==> config.mk <==
export PLATFORM = asap7
export DESIGN_NAME = init_flat
export DESIGN_NICKNAME = d
export VERILOG_FILES = /design/src/rtl/init_if.sv /design/src/rtl/init.sv /design/src/flat_wrapper.sv
export SDC_FILE = /design/constraint.sdc
export NUM_CORES = 1
export LEC_CHECK = 0
export BUFFER_PORTS_ARGS = -buffer_cell BUFx2_ASAP7_75t_R
export CORE_MARGIN = 1
export CORE_UTILIZATION = 60
export CORNER = BC
export DETAILED_ROUTE_END_ITERATION = 10
export PLACE_DENSITY = 0.89
export SETUP_SLACK_MARGIN = 2.0
export SYNTH_ARGS = -nofsm -noshare
export SYNTH_HDL_FRONTEND = slang
export SYNTH_SLANG_ARGS = --single-unit
==> constraint.sdc <==
# times in ps, capacitances in fF
create_clock -name clk -period 245 [get_ports clk]
set_input_delay 36.75 -clock clk [delete_from_list [all_inputs] [get_ports clk]]
set_output_delay 36.75 -clock clk [all_outputs]
set_load 2 [all_outputs]
==> src/rtl/init_if.sv <==
// Sequencer-side signal bundle for the ALU power-up/start sequencer `init`.
// The board/controller side drives on/muxlast; the sequencer drives the gated clocks and reset.
interface init_if;
    logic on;
    logic muxlast;
    logic reclk;
    logic feclk;
    logic rstsig;

    modport master (
        output on,
        output muxlast,
        input  reclk,
        input  feclk,
        input  rstsig
    );

    modport slave (
        input  on,
        input  muxlast,
        output reclk,
        output feclk,
        output rstsig
    );
endinterface

==> src/rtl/init.sv <==
// Power-up/start sequencer: holds the ALU in reset, then releases glitch-free gated clocks until muxlast.
// Optional macro INIT_ON_SYNC_EN adds a 2-flop synchronizer on `on` (start seen 2 cycles later).
module init #(
    parameter int unsigned RST_CYCLES = 4,
    parameter int unsigned CNT_W      = 8
) (
    input  logic  clk,
    input  logic  rst,
    init_if.slave bus
);
    localparam logic [1:0] S_OFF   = 2'd0;
    localparam logic [1:0] S_RESET = 2'd1;
    localparam logic [1:0] S_RUN   = 2'd2;
    localparam logic [1:0] S_DONE  = 2'd3;

    localparam logic [CNT_W-1:0] CNT_LAST = CNT_W'(RST_CYCLES - 1);

    logic             on_s;
    logic             on_d_q;
    logic             start;
    logic [1:0]       state_q, state_d;
    logic [CNT_W-1:0] cnt_q, cnt_d;
    logic             rstsig_q;
    logic             run_en_q;
    logic             en_p_q;
    logic             en_n_q;

`ifdef INIT_ON_SYNC_EN
    logic [1:0] sync_q;

    always_ff @(posedge clk or posedge rst) begin
        if (rst) begin
            sync_q <= '0;
        end else begin
            sync_q <= {sync_q[0], bus.on};
        end
    end

    assign on_s = sync_q[1];
`else
    assign on_s = bus.on;
`endif

    // Rising-edge detect so a held pushbutton yields exactly one start.
    always_ff @(posedge clk or posedge rst) begin
        if (rst) begin
            on_d_q <= 1'b0;
        end else begin
            on_d_q <= on_s;
        end
    end

    assign start = on_s & ~on_d_q;

    always_comb begin
        // NOTE: defaults first so every path assigns state_d/cnt_d and no latch is inferred.
        state_d = state_q;
        cnt_d   = cnt_q;
        if (start) begin
            state_d = S_RESET;
            cnt_d   = '0;
        end else begin
            case (state_q)
                S_RESET: begin
                    if (cnt_q == CNT_LAST) begin
                        state_d = S_RUN;
                        cnt_d   = '0;
                    end else begin
                        cnt_d = cnt_q + 1'b1;
                    end
                end
                S_RUN: begin
                    if (bus.muxlast) begin
                        state_d = S_DONE;
                    end
                end
                default: ;
            endcase
        end
    end

    // rstsig and run_en are decoded from next state so both are clean flop outputs.
    always_ff @(posedge clk or posedge rst) begin
        if (rst) begin
            state_q  <= S_OFF;
            cnt_q    <= '0;
            rstsig_q <= 1'b0;
            run_en_q <= 1'b0;
        end else begin
            // NOTE: non-blocking assignments so every flop samples pre-edge values.
            state_q  <= state_d;
            cnt_q    <= cnt_d;
            rstsig_q <= (state_d == S_RESET);
            run_en_q <= (state_d == S_RUN);
        end
    end

    // Each enable changes only while its gated phase is low, so no runt pulses.
    always_ff @(posedge clk or posedge rst) begin
        if (rst) begin
            en_p_q <= 1'b0;
        end else begin
            en_p_q <= run_en_q;
        end
    end

    always_ff @(negedge clk or posedge rst) begin
        if (rst) begin
            en_n_q <= 1'b0;
        end else begin
            en_n_q <= run_en_q;
        end
    end

    assign bus.reclk  = clk & en_n_q;
    assign bus.feclk  = ~clk & en_p_q;
    assign bus.rstsig = rstsig_q;
endmodule

==> src/flat_wrapper.sv <==
// flat-port wrapper written by rule: the top's interface ports become plain ports
module init_flat 
#(
    parameter int unsigned RST_CYCLES = 4,
    parameter int unsigned CNT_W      = 8
)
  (clk, rst, bus_on, bus_muxlast, bus_reclk, bus_feclk, bus_rstsig);
  init_if bus_i ();
  input  logic clk;
  input  logic rst;
  input wire logic [$bits(bus_i.on)-1:0] bus_on;
  input wire logic [$bits(bus_i.muxlast)-1:0] bus_muxlast;
  output wire logic [$bits(bus_i.reclk)-1:0] bus_reclk;
  output wire logic [$bits(bus_i.feclk)-1:0] bus_feclk;
  output wire logic [$bits(bus_i.rstsig)-1:0] bus_rstsig;
  assign bus_i.on = bus_on;
  assign bus_i.muxlast = bus_muxlast;
  assign bus_reclk = bus_i.reclk;
  assign bus_feclk = bus_i.feclk;
  assign bus_rstsig = bus_i.rstsig;
  init #(.RST_CYCLES(RST_CYCLES), .CNT_W(CNT_W)) u_core (.clk(clk), .rst(rst), .bus(bus_i));
endmodule
Yosys cells after proc, flatten, opt, wreduce, memory -nomap -nowiden
Cells that the tools add are included.

word-level totals
  output and inout port bits = 3
  bits of input ports = 4
  register bits = 15

operators by class
  reduce and logical (&&, ||, !) cells = 1
  mux-type cells = 7
  bitwise operators = 5
  $add $sub $neg = 1
  equal/unequal tests = 5

operators with widths
  operator               number
  $mux W8                3
  $add A8 B1 Y8 const B  1
  $eq A8 B2 Y1 const B   1
  $mux W2                3
  $eq A2 B1 Y1 const B   2
  $eq A2 B2 Y1 const B   2
  $pmux W2 S2            1
  $and A1 B1 Y1          3
  $not A1 Y1             2
  $reduce_bool A2 Y1     1

Logic depth before layout (Yosys ltp)
Gate-level depths: netlist of run 1.

  depth in word-level cells = 5
  gate-level depth with buffers = 5
  mapped depth without buffers = 4

==> results of run 1 <==
worst max-delay path, cell delays in order (launching register included):
cell and delay [ps]:
DFFASRHQNx1_ASAP7_75t_R 40, NOR2x1_ASAP7_75t_R 9, BUFx3_ASAP7_75t_R 14
how the worst max path moves through the flow:
stage / end / from / slack, ps / cells past startpoint
finish: bus_reclk / u_core.en_n_q / -30 / 2
global route: bus_reclk / u_core.en_n_q / -33 / 2
CTS: bus_reclk / u_core.en_n_q / -30 / 2
detailed placement: bus_reclk / u_core.en_n_q / 25 / 2
global placement: bus_reclk / u_core.en_n_q / 25 / 2
floorplan: bus_reclk / u_core.en_n_q / 36 / 1
flip-flops by register name, summed over array words and instances, names as in the netlist:
signal and cells:
u_core.cnt_q 8, u_core.on_d_q 1, u_core.run_en_q 1, u_core.state_q 2
u_core.bus.rstsig 1, u_core.en_n_q 1, u_core.en_p_q 1
metal layers:
metal | share of wire | vias to the layer above
M7 | 0 | -
M6 | 0 | 0
M5 | 0.050 | 0
M4 | 0.12 | 11
M3 | 0.48 | 45
M2 | 0.34 | 420
M1 | - | 274
per-stage QoR:
step	instance area, um2	std cells	TNS, ps
floorplan	11.4	84	0
global placement	12.7	120	0
CTS	13.3	129	-30.3
detailed placement	12.7	120	0
global route	13.3	129	-32.6
finish	13.3	129	-30.0
timing repair:
item	CTS	global route
resized for setup	1	0
hold buffers	1	0
endpoints found under the hold margin	1	0
endpoints found under the setup margin	2	2
kinds of logic (layout without fill, tap and decap cells):
| logic type | after synthesis | in the layout | synth area share |
|---|---|---|---|
| flip-flops | 15 | 15 | 0.527 |
| XOR/XNOR | 2 | 2 | 0.0297 |
| other | 1 | 15 | 0.00405 |
| AO/OA/AOI/OAI | 14 | 14 | 0.150 |
| buffers and inverters | 13 | 28 | 0.0635 |
| AND/OR/NAND/NOR | 25 | 25 | 0.226 |
cells in the mapped netlist:
cell type / number
OR3x1_ASAP7_75t_R: 2
NOR2x1_ASAP7_75t_R: 4
BUFx6f_ASAP7_75t_R: 1
AND2x2_ASAP7_75t_R: 3
AND4x1_ASAP7_75t_R: 2
OR2x2_ASAP7_75t_R: 1
NAND3x1_ASAP7_75t_R: 1
OR3x2_ASAP7_75t_R: 1
OA21x2_ASAP7_75t_R: 4
AO21x1_ASAP7_75t_R: 2
OR4x1_ASAP7_75t_R: 1
INVx1_ASAP7_75t_R: 11
AND2x4_ASAP7_75t_R: 1
XNOR2x2_ASAP7_75t_R: 1
INVx2_ASAP7_75t_R: 1
DFFASRHQNx1_ASAP7_75t_R: 15
AND5x1_ASAP7_75t_R: 1
OR5x1_ASAP7_75t_R: 1
AND3x1_ASAP7_75t_R: 4
AOI21x1_ASAP7_75t_R: 3
NAND2x1_ASAP7_75t_R: 3
TIEHIx1_ASAP7_75t_R: 1
XOR2x2_ASAP7_75t_R: 1
OA31x2_ASAP7_75t_R: 1
OAI21x1_ASAP7_75t_R: 3
OA211x2_ASAP7_75t_R: 1
power breakdown:
group	internal [mW]	switching, mW
clock network	0.0440	0.0454
registers	0.100	0.0186
logic	0.0529	0.0514
area by class of cell:
| class | instances | area (um2) | area share |
|---|---|---|---|
| multi-input combinational | 41 | 4.37 | 0.329 |
| clock inverter | 2 | 0.0875 | 0.00658 |
| timing repair buffer | 6 | 0.452 | 0.0340 |
| sequential | 15 | 5.69 | 0.428 |
| inverter | 11 | 0.496 | 0.0373 |
| tap | 30 | 0.875 | 0.0658 |
| clock buffer | 9 | 0.671 | 0.0504 |
| tie | 15 | 0.656 | 0.0493 |
layout by cell type (no fill, tap or decap), types with 3 or more instances in the layout:
master	netlist	layout
DFFASRHQNx1_ASAP7_75t_R	15	15
NOR2x1_ASAP7_75t_R	4	4
AOI21x1_ASAP7_75t_R	3	3
TIEHIx1_ASAP7_75t_R	1	15
OA21x2_ASAP7_75t_R	4	4
INVx1_ASAP7_75t_R	11	12
BUFx2_ASAP7_75t_R	0	13
OAI21x1_ASAP7_75t_R	3	3
AND3x1_ASAP7_75t_R	4	4
NAND2x1_ASAP7_75t_R	3	3
AND2x2_ASAP7_75t_R	3	3
==> results.md, run 1 <==
* Result of the run: finished, violations left
* Violations in the final reports: setup timing
* R2R Setup Slk at 66 ps
* M3 GRT Util at 0.107
* Synth unique cells at 26
* Share of synthesized area occupied by flip-flops and latches at 0.527
* Wire length of the first global-routing pass at 257 um
* Core ar. at 17.1 um2
* Layout filler cell count at between 70 and 80
* CTS tree: built
* Worst R2R Start: u_core.run_en_q
* Area fraction of the dominant cell type after synthesis at 0.527
* GRT Overall Usage at 0.0605
* Ant diodes at 0
* Required time worst endpoint at 208 ps
* Number of warnings issued by yosys at 1
* Leakage dissipation at 5.83 nW
* Number of DRC violations after detailed-routing iteration 0 at 6
* Top cells by area, synth: DFFASRHQNx1_ASAP7_75t_R 53%, INVx1_ASAP7_75t_R 4.5%, OA21x2_ASAP7_75t_R 3.8%
* Overall power consumption at between 0.3 and 0.4 mW
* Drt wl/cell at 1.25 um
* Launch instance of the worst min-delay path: bus_on
* Number of placement rows at 15
* Die height at 6.24 um
* IR drop worst, VDD at 8170 uV
* Post-CTS clock slew at the launch and capture registers of the worst setup and hold paths at ~20 ps
* DRT Pass-1 Iters at 2
* Starting utilization of the core area at 0.632
* Routed length on M2 at 55 um
* Maximum number of pins on one net before global-route repair at 15
* PD cells at 23500 nW/um2
* Cell area after synthesis at around 11 um2
* Ratio of cells with drive above 1 in the final layout at 0.303
* Worst-Margin Slew at approximately 52 ps
* Area of the die at a little under 40 um2
* PnR worst setup slack at -30.0 ps
* CP endpoint kind: primary output
* Final global-route overflow total at 0
* Startpoint class of the critical path: flip-flop
* Number of routed nets with antenna violations at 0
* Setup Crit Path Kind: reg2out
* Final-stage net count at 104
* FF+latch count, synth at 15
* Min Hold Slack at approximately 2.5 ps
* Highest-utilization routing layer at the global route stage: M2
* Post-route DRC at 0
* Crit Reg-Reg Endpoint: u_core.en_n_q
* Pre-CTS worst setup slack at 24.6 ps
* Largest fanout on the critical path at 1
* Area growth, synth to finish at 23.2%
* Total half-perimeter wirelength after legalization and detailed placement at 120 um
* Layout Skew at 7.65 ps
* Cell count after synthesis at 70
* Clock latency at the later pin of the worst-skew pair at 49 ps
* Ports at 7
* Reg2reg path depth at 1
* Final-report setup violation count at 2
* Top cell type by total area after synthesis: DFFASRHQNx1_ASAP7_75t_R
* Mean Syn Cell Area at 0.154 um2
* Worst hold path endpoint: u_core.on_d_q
* Max transition margin at 0.838
* Max-cap check violation count at 0
* Routed wire length on M3 at 78 um
* Final Hold Vio Count at 0
* Count of input and output buffers at 6
* Global routing usage on M2 at 0.112
* Via-per-instance ratio at slightly below 6
* Kind of path behind the tightest hold check: in2reg
* RD Place Congestion at 0.489
* Amount of wire on M4 after detailed routing at 19 um
* Setup repair after global routing missed its margin: yes
* Postcts setup bufs at 0
* Via count of the routed design at 750
* Horizontal die dimension at 6.24 um
* M4 usage in global routing at 0.0394
* Hold Path Depth at 2
* Total Wirelength at 161 um
* Final Max Slew Viols at 0
* Arrival time at the worst endpoint at between 200 and 250 ps
* Final cell utilization of the core at 0.779
* Number of global-route vias before repair at 669
(Power assumes the default switching activity.)
==> inputs of run 2 (changes only) <==
- PLACE_DENSITY: 0.89 -> 0.86
==> run 2 against run 1 <==
Against the previous run:
- the run still ends with setup timing unresolved
- core utilization is the same
- total power is 0.47% lower
- sequential cell count unchanged
- combinational power is essentially flat
- worst hold slack gained 0.19 ps
- register-to-register slack hardly changed
- clock power fell by 0.8%
- die area did not move
- worst setup slack lost 0.81 ps
- clock skew decreased by 0.19 ps
- first-iteration DRC count decreased by 100%
- highest routed layer unchanged
==> results.md, run 2 (synthesis gave the netlist of run 1 again) <==
* Result of the run: finished, violations left
* Violations in the final reports: setup timing
* Setup repair after global routing missed its margin: yes
* R2R Setup Slk at between 60 and 70 ps
* Worst R2R Start: u_core.run_en_q
* Ant diodes at 0
* Slowest Stage Delay on Critical Path at 41 ps
* Flip-flop count of the largest register, all copies and words added at 8
* Setup Crit Path Kind: reg2out
* Worst-Margin Slew at roughly 52 ps
* Final Max Slew Viols at 0
* Worst path cell trace: NOR2x1 -> BUFx3
* Max transition margin at 0.836
* Core ar. at 17.1 um2
* Via count of the routed design at 715
* Wire length of the first global-routing pass at between 200 and 300 um
* Arrival time at the worst endpoint at around 240 ps
* Launch instance of the worst min-delay path: bus_on
* PnR worst setup slack at -30.8 ps
* IR drop worst, VDD at just over 8000 uV
* Finished Layout Cells at roughly 130
* Placed Cells incl. Taps at 120
* Drt wl/cell at 1.26 um
* Postcts setup bufs at 0
* Final-report setup violation count at 2
* Number of global-route vias before repair at 674
* Number of DRC violations after detailed-routing iteration 0 at 0
* Required time worst endpoint at 208 ps
* Pre-CTS worst setup slack at 23.4 ps
* Die height at 6.24 um
* Cell with the largest stage delay on the worst path: DFFASRHQNx1_ASAP7_75t_R
* Critical Path Source: u_core.en_n_q
* Maximum number of pins on one net before global-route repair at 15
* Starting utilization of the core area at 0.632
* Final-stage net count at 104
* Via-per-instance ratio at about 5.5
* Routed wire length on M3 at 82 um
* Routed length on M2 at 57 um
* Number of placement rows at 15
* Final Hold Vio Count at 0
* Largest register by flop count: u_core.cnt_q
* Startpoint class of the critical path: flip-flop
* Leakage dissipation at 5.83 nW
* GRT Overall Usage at 0.0624
* PD cells at roughly 23000 nW/um2
* Horizontal die dimension at between 6 and 7 um
* Area growth, synth to finish at 23.2%
* Count of input and output buffers at 6
* RD Place Congestion at 0.478
* CP endpoint kind: primary output
* Max-cap check violation count at 0
* Amount of wire on M4 after detailed routing at 15 um
* Area of the die at 38.9 um2
* CTS tree: built
* Post-route DRC at 0
* Largest fanout on the critical path at 1
* Final global-route overflow total at 0
* Setup tns final at -30.8 ps
* DRT Pass-1 Iters at 1
* Total Wirelength at 163 um
* Layout Skew at 7.46 ps
* Commonest non-fill, non-tap cells in the layout: 15 x DFFASRHQNx1_ASAP7_75t_R, 15 x TIEHIx1_ASAP7_75t_R, 13 x BUFx2_ASAP7_75t_R, 12 x INVx1_ASAP7_75t_R
* Ports at 7
* Total half-perimeter wirelength after legalization and detailed placement at 124 um
* Ratio of cells with drive above 1 in the final layout at 0.303
* Layout filler cell count at about 100
* Biggest regs: u_core.cnt_q (8), u_core.state_q (2)
* Clock latency at the later pin of the worst-skew pair at between 40 and 50 ps
* Number of routed nets with antenna violations at 0
* Kind of path behind the tightest hold check: in2reg
* Post-CTS clock slew at the launch and capture registers of the worst setup and hold paths at 20 ps
-- run 2: cell counts in the layout (fill, tap and decap cells not counted) --
No cell type changed its count.
-- run 2: worst max-delay path: cells and delay by family, from the launching register on --
kind          cells  cell delay (ps)
buf+inv           1               14
flops             1               41
simple gates      1                9
-- run 2: path summary, 6_finish.rpt --
| path | endpoint | depth (start not counted) |
|---|---|---|
| worst max register to register | u_core.en_n_q | 1 |
| worst min-delay path | u_core.on_d_q | 2 |
| max in group asynchronous | u_core.en_n_q | 2 |
| min in group asynchronous | u_core.cnt_q[3] | 3 |
| worst min register to register | u_core.en_p_q | 1 |
| worst max-delay path | bus_reclk | 2 |
-- run 2: report_power, final --
group          total (mW)  switching, mW  internal (mW)
combinational       0.103         0.0505         0.0529
clock              0.0887         0.0448         0.0440
sequential          0.119         0.0187          0.100
total               0.311          0.114          0.197
-- run 2: area by class of cell --
class	instances	area [um2]	area share
Clock inverter	2	0.0875	0.00658
Timing Repair Buffer	6	0.452	0.0340
Tap cell	30	0.875	0.0658
Inverter	11	0.496	0.0373
Multi-Input combinational cell	41	4.37	0.329
Tie cell	15	0.656	0.0493
Sequential cell	15	5.69	0.428
Clock buffer	9	0.671	0.0504
-- run 2: metrics by stage --
stage          utilization  area (um2)  power (mW)  hold WS, ps
4_1_cts              0.779        13.3       0.312         2.18
5_1_grt              0.779        13.3       0.321         1.38
3_3_place_gp         0.742        12.7       0.234         33.0
6_report             0.779        13.3       0.311         2.74
2_1_floorplan            -        11.4       0.220         26.8
3_5_place_dp         0.742        12.7       0.236         33.7
-- run 2: timing repair --
action,CTS,global route
hold buffers,1,0
gates resized for setup,1,0
endpoints found under the setup margin,2,2
hold endpoints to repair,1,0
-- run 2: routing by layer --
metal	track usage	part of all wire	up-vias
M1	-	-	274
M2	0.118	0.35	389
M3	0.113	0.50	41
M4	0.0371	0.092	11
M5	0.0451	0.037	0
M6	0	0	0
M7	0	0	-
==> inputs of run 3 (changes only) <==
- PLACE_DENSITY: 0.86 -> 0.85
==> run 3 against run 2 <==
Against the previous run:
- the run still ends with setup timing unresolved
- total power grew 0.70%
- clock power grew 1%
- worst hold slack is essentially flat
- worst setup slack gained 0.19 ps
- via count shrank 2.7%
- first-iteration DRC count grew 1
- die area is the same
==> results.md, run 3 (synthesis gave the netlist of run 1 again) <==
* Max transition margin at 0.840
* Wire length of the first global-routing pass at 272 um
* Violations in the final reports: setup timing
* Core ar. at ~17 um2
* Setup Crit Path Kind: reg2out
* Max-cap check violation count at 0
* Arrival time at the worst endpoint at 239 ps
* Count of input and output buffers at 6
* Biggest regs: u_core.cnt_q (8), u_core.state_q (2)
* Crit Reg-Reg Endpoint: u_core.en_n_q
* R2R Setup Slk at 66 ps
* Setup crit end: bus_reclk
* Clock latency at the later pin of the worst-skew pair at 50 ps
* Kind of path behind the tightest hold check: in2reg
* Worst-Margin Slew at 51.1 ps
* Number of global-route vias before repair at between 600 and 700
* Final-stage net count at 104
* Final Hold Vio Count at 0
* Placement Cell Area at 12.7 um2
* Overall power consumption at 0.313 mW
* Startpoint class of the critical path: flip-flop
* Final global-route overflow total at 0
* Result of the run: finished, violations left
* Finished Layout Cells at 129
* Flip-flop count of the largest register, all copies and words added at 8
* Required time worst endpoint at between 200 and 250 ps
* RD Place Congestion at 0.479
* CP endpoint kind: primary output
* Reg2reg path depth at 1
* Post-CTS clock slew at the launch and capture registers of the worst setup and hold paths at 20 ps
* Ports at 7
* PD cells at 23500 nW/um2
* Placed Cells incl. Taps at 120
* IR drop worst, VDD at around 7300 uV
* Number of DRC violations after detailed-routing iteration 0 at 1
* Setup repair after global routing missed its margin: yes
* Via-per-instance ratio at 5.40
* Via count of the routed design at 696
* PnR worst setup slack at -30.6 ps
* Routed wire length on M3 at 83 um
* Total half-perimeter wirelength after legalization and detailed placement at 121 um
* Starting utilization of the core area at 0.632
* Area of the die at 38.9 um2
* Die height at around 6.2 um
* Amount of wire on M4 after detailed routing at between 20 and 25 um
* Post-route DRC at 0
* CTS tree: built
* Largest fanout on the critical path at 1
* Postcts setup bufs at 0
* Critical Path Source: u_core.en_n_q
* Commonest non-fill, non-tap cells in the layout: 15 x DFFASRHQNx1_ASAP7_75t_R, 15 x TIEHIx1_ASAP7_75t_R, 13 x BUFx2_ASAP7_75t_R, 12 x INVx1_ASAP7_75t_R
* Post-route cell area at 13.3 um2
* Ant diodes at 0
* DRT Pass-1 Iters at 2
* Number of routed nets with antenna violations at 0
* Final-report setup violation count at 2
* GRT Overall Usage at 0.0677
* Largest register by flop count: u_core.cnt_q
* Routed length on M2 at approximately 48 um
* Worst R2R Start: u_core.run_en_q
* Ratio of cells with drive above 1 in the final layout at 0.303
* Drt wl/cell at 1.26 um
* Final Max Slew Viols at 0
* Area growth, synth to finish at 23.2%
* Leakage dissipation at approximately 6 nW
* Final cell utilization of the core at 0.779
* Total Wirelength at 162 um
* Number of placement rows at 15
* Horizontal die dimension at 6.24 um
* Layout Skew at between 7 and 8 ps
* Maximum number of pins on one net before global-route repair at 15
## run 3: cell counts in the layout (fill, tap and decap cells not counted)
Identical to the previous run, type by type.
## run 3: power by group
part           internal, mW  total [mW]  switching, mW
Clock                0.0440      0.0896         0.0457
Sequential            0.100       0.118         0.0182
Combinational        0.0529       0.105         0.0522
Total                 0.197       0.313          0.116
## run 3: metal layers
metal  vias to the layer above  track usage  share of wire
M7                           -            0              0
M6                           0            0              0
M5                           0       0.0618          0.043
M4                           9       0.0521           0.13
M3                          45        0.113           0.51
M2                         368        0.116           0.30
M1                         274            -              -
## run 3: worst min path at each step
| stage | from | to | slack (ps) | cells after the start |
|---|---|---|---|---|
| final | bus_on | u_core.on_d_q | 3 | 2 |
| after global routing | bus_on | u_core.on_d_q | 0.3 | 2 |
| after CTS | bus_on | u_core.on_d_q | 2 | 2 |
| after detailed placement | u_core.run_en_q | u_core.en_p_q | 34 | 1 |
| after global placement | u_core.run_en_q | u_core.en_p_q | 33 | 1 |
| after floorplan | bus_on | u_core.on_d_q | 27 | 0 |
## run 3: final cells by class
class                           count  area [um2]
Tap cell                           30       0.875
Tie cell                           15       0.656
Sequential cell                    15        5.69
Fill cell                          85        3.76
Multi-Input combinational cell     41        4.37
Timing Repair Buffer                6       0.452
Clock inverter                      2      0.0875
Clock buffer                        9       0.671
Inverter                           11       0.496
## run 3: repair_timing
action	in CTS	in global routing
hold endpoints to repair	1	0
gates resized for setup	1	0
hold buffers	1	0
endpoints found under the setup margin	2	2
## run 3: per-stage QoR
| stage | setup TNS [ps] | setup slack, ps | hold WS [ps] |
|---|---|---|---|
| global route | -35.2 | -35.2 | 0.305 |
| detailed placement | 0 | 24.8 | 34.2 |
| floorplan | 0 | 35.9 | 26.8 |
| finish | -30.6 | -30.6 | 2.76 |
| global placement | 0 | 25.0 | 33.2 |
| CTS | -31.2 | -31.2 | 1.68 |
## run 3: worst max-delay path, stage by stage, from the launching register on
cell	delay (ps)
DFFASRHQNx1_ASAP7_75t_R	40
NOR2x1_ASAP7_75t_R	9
BUFx3_ASAP7_75t_R	14
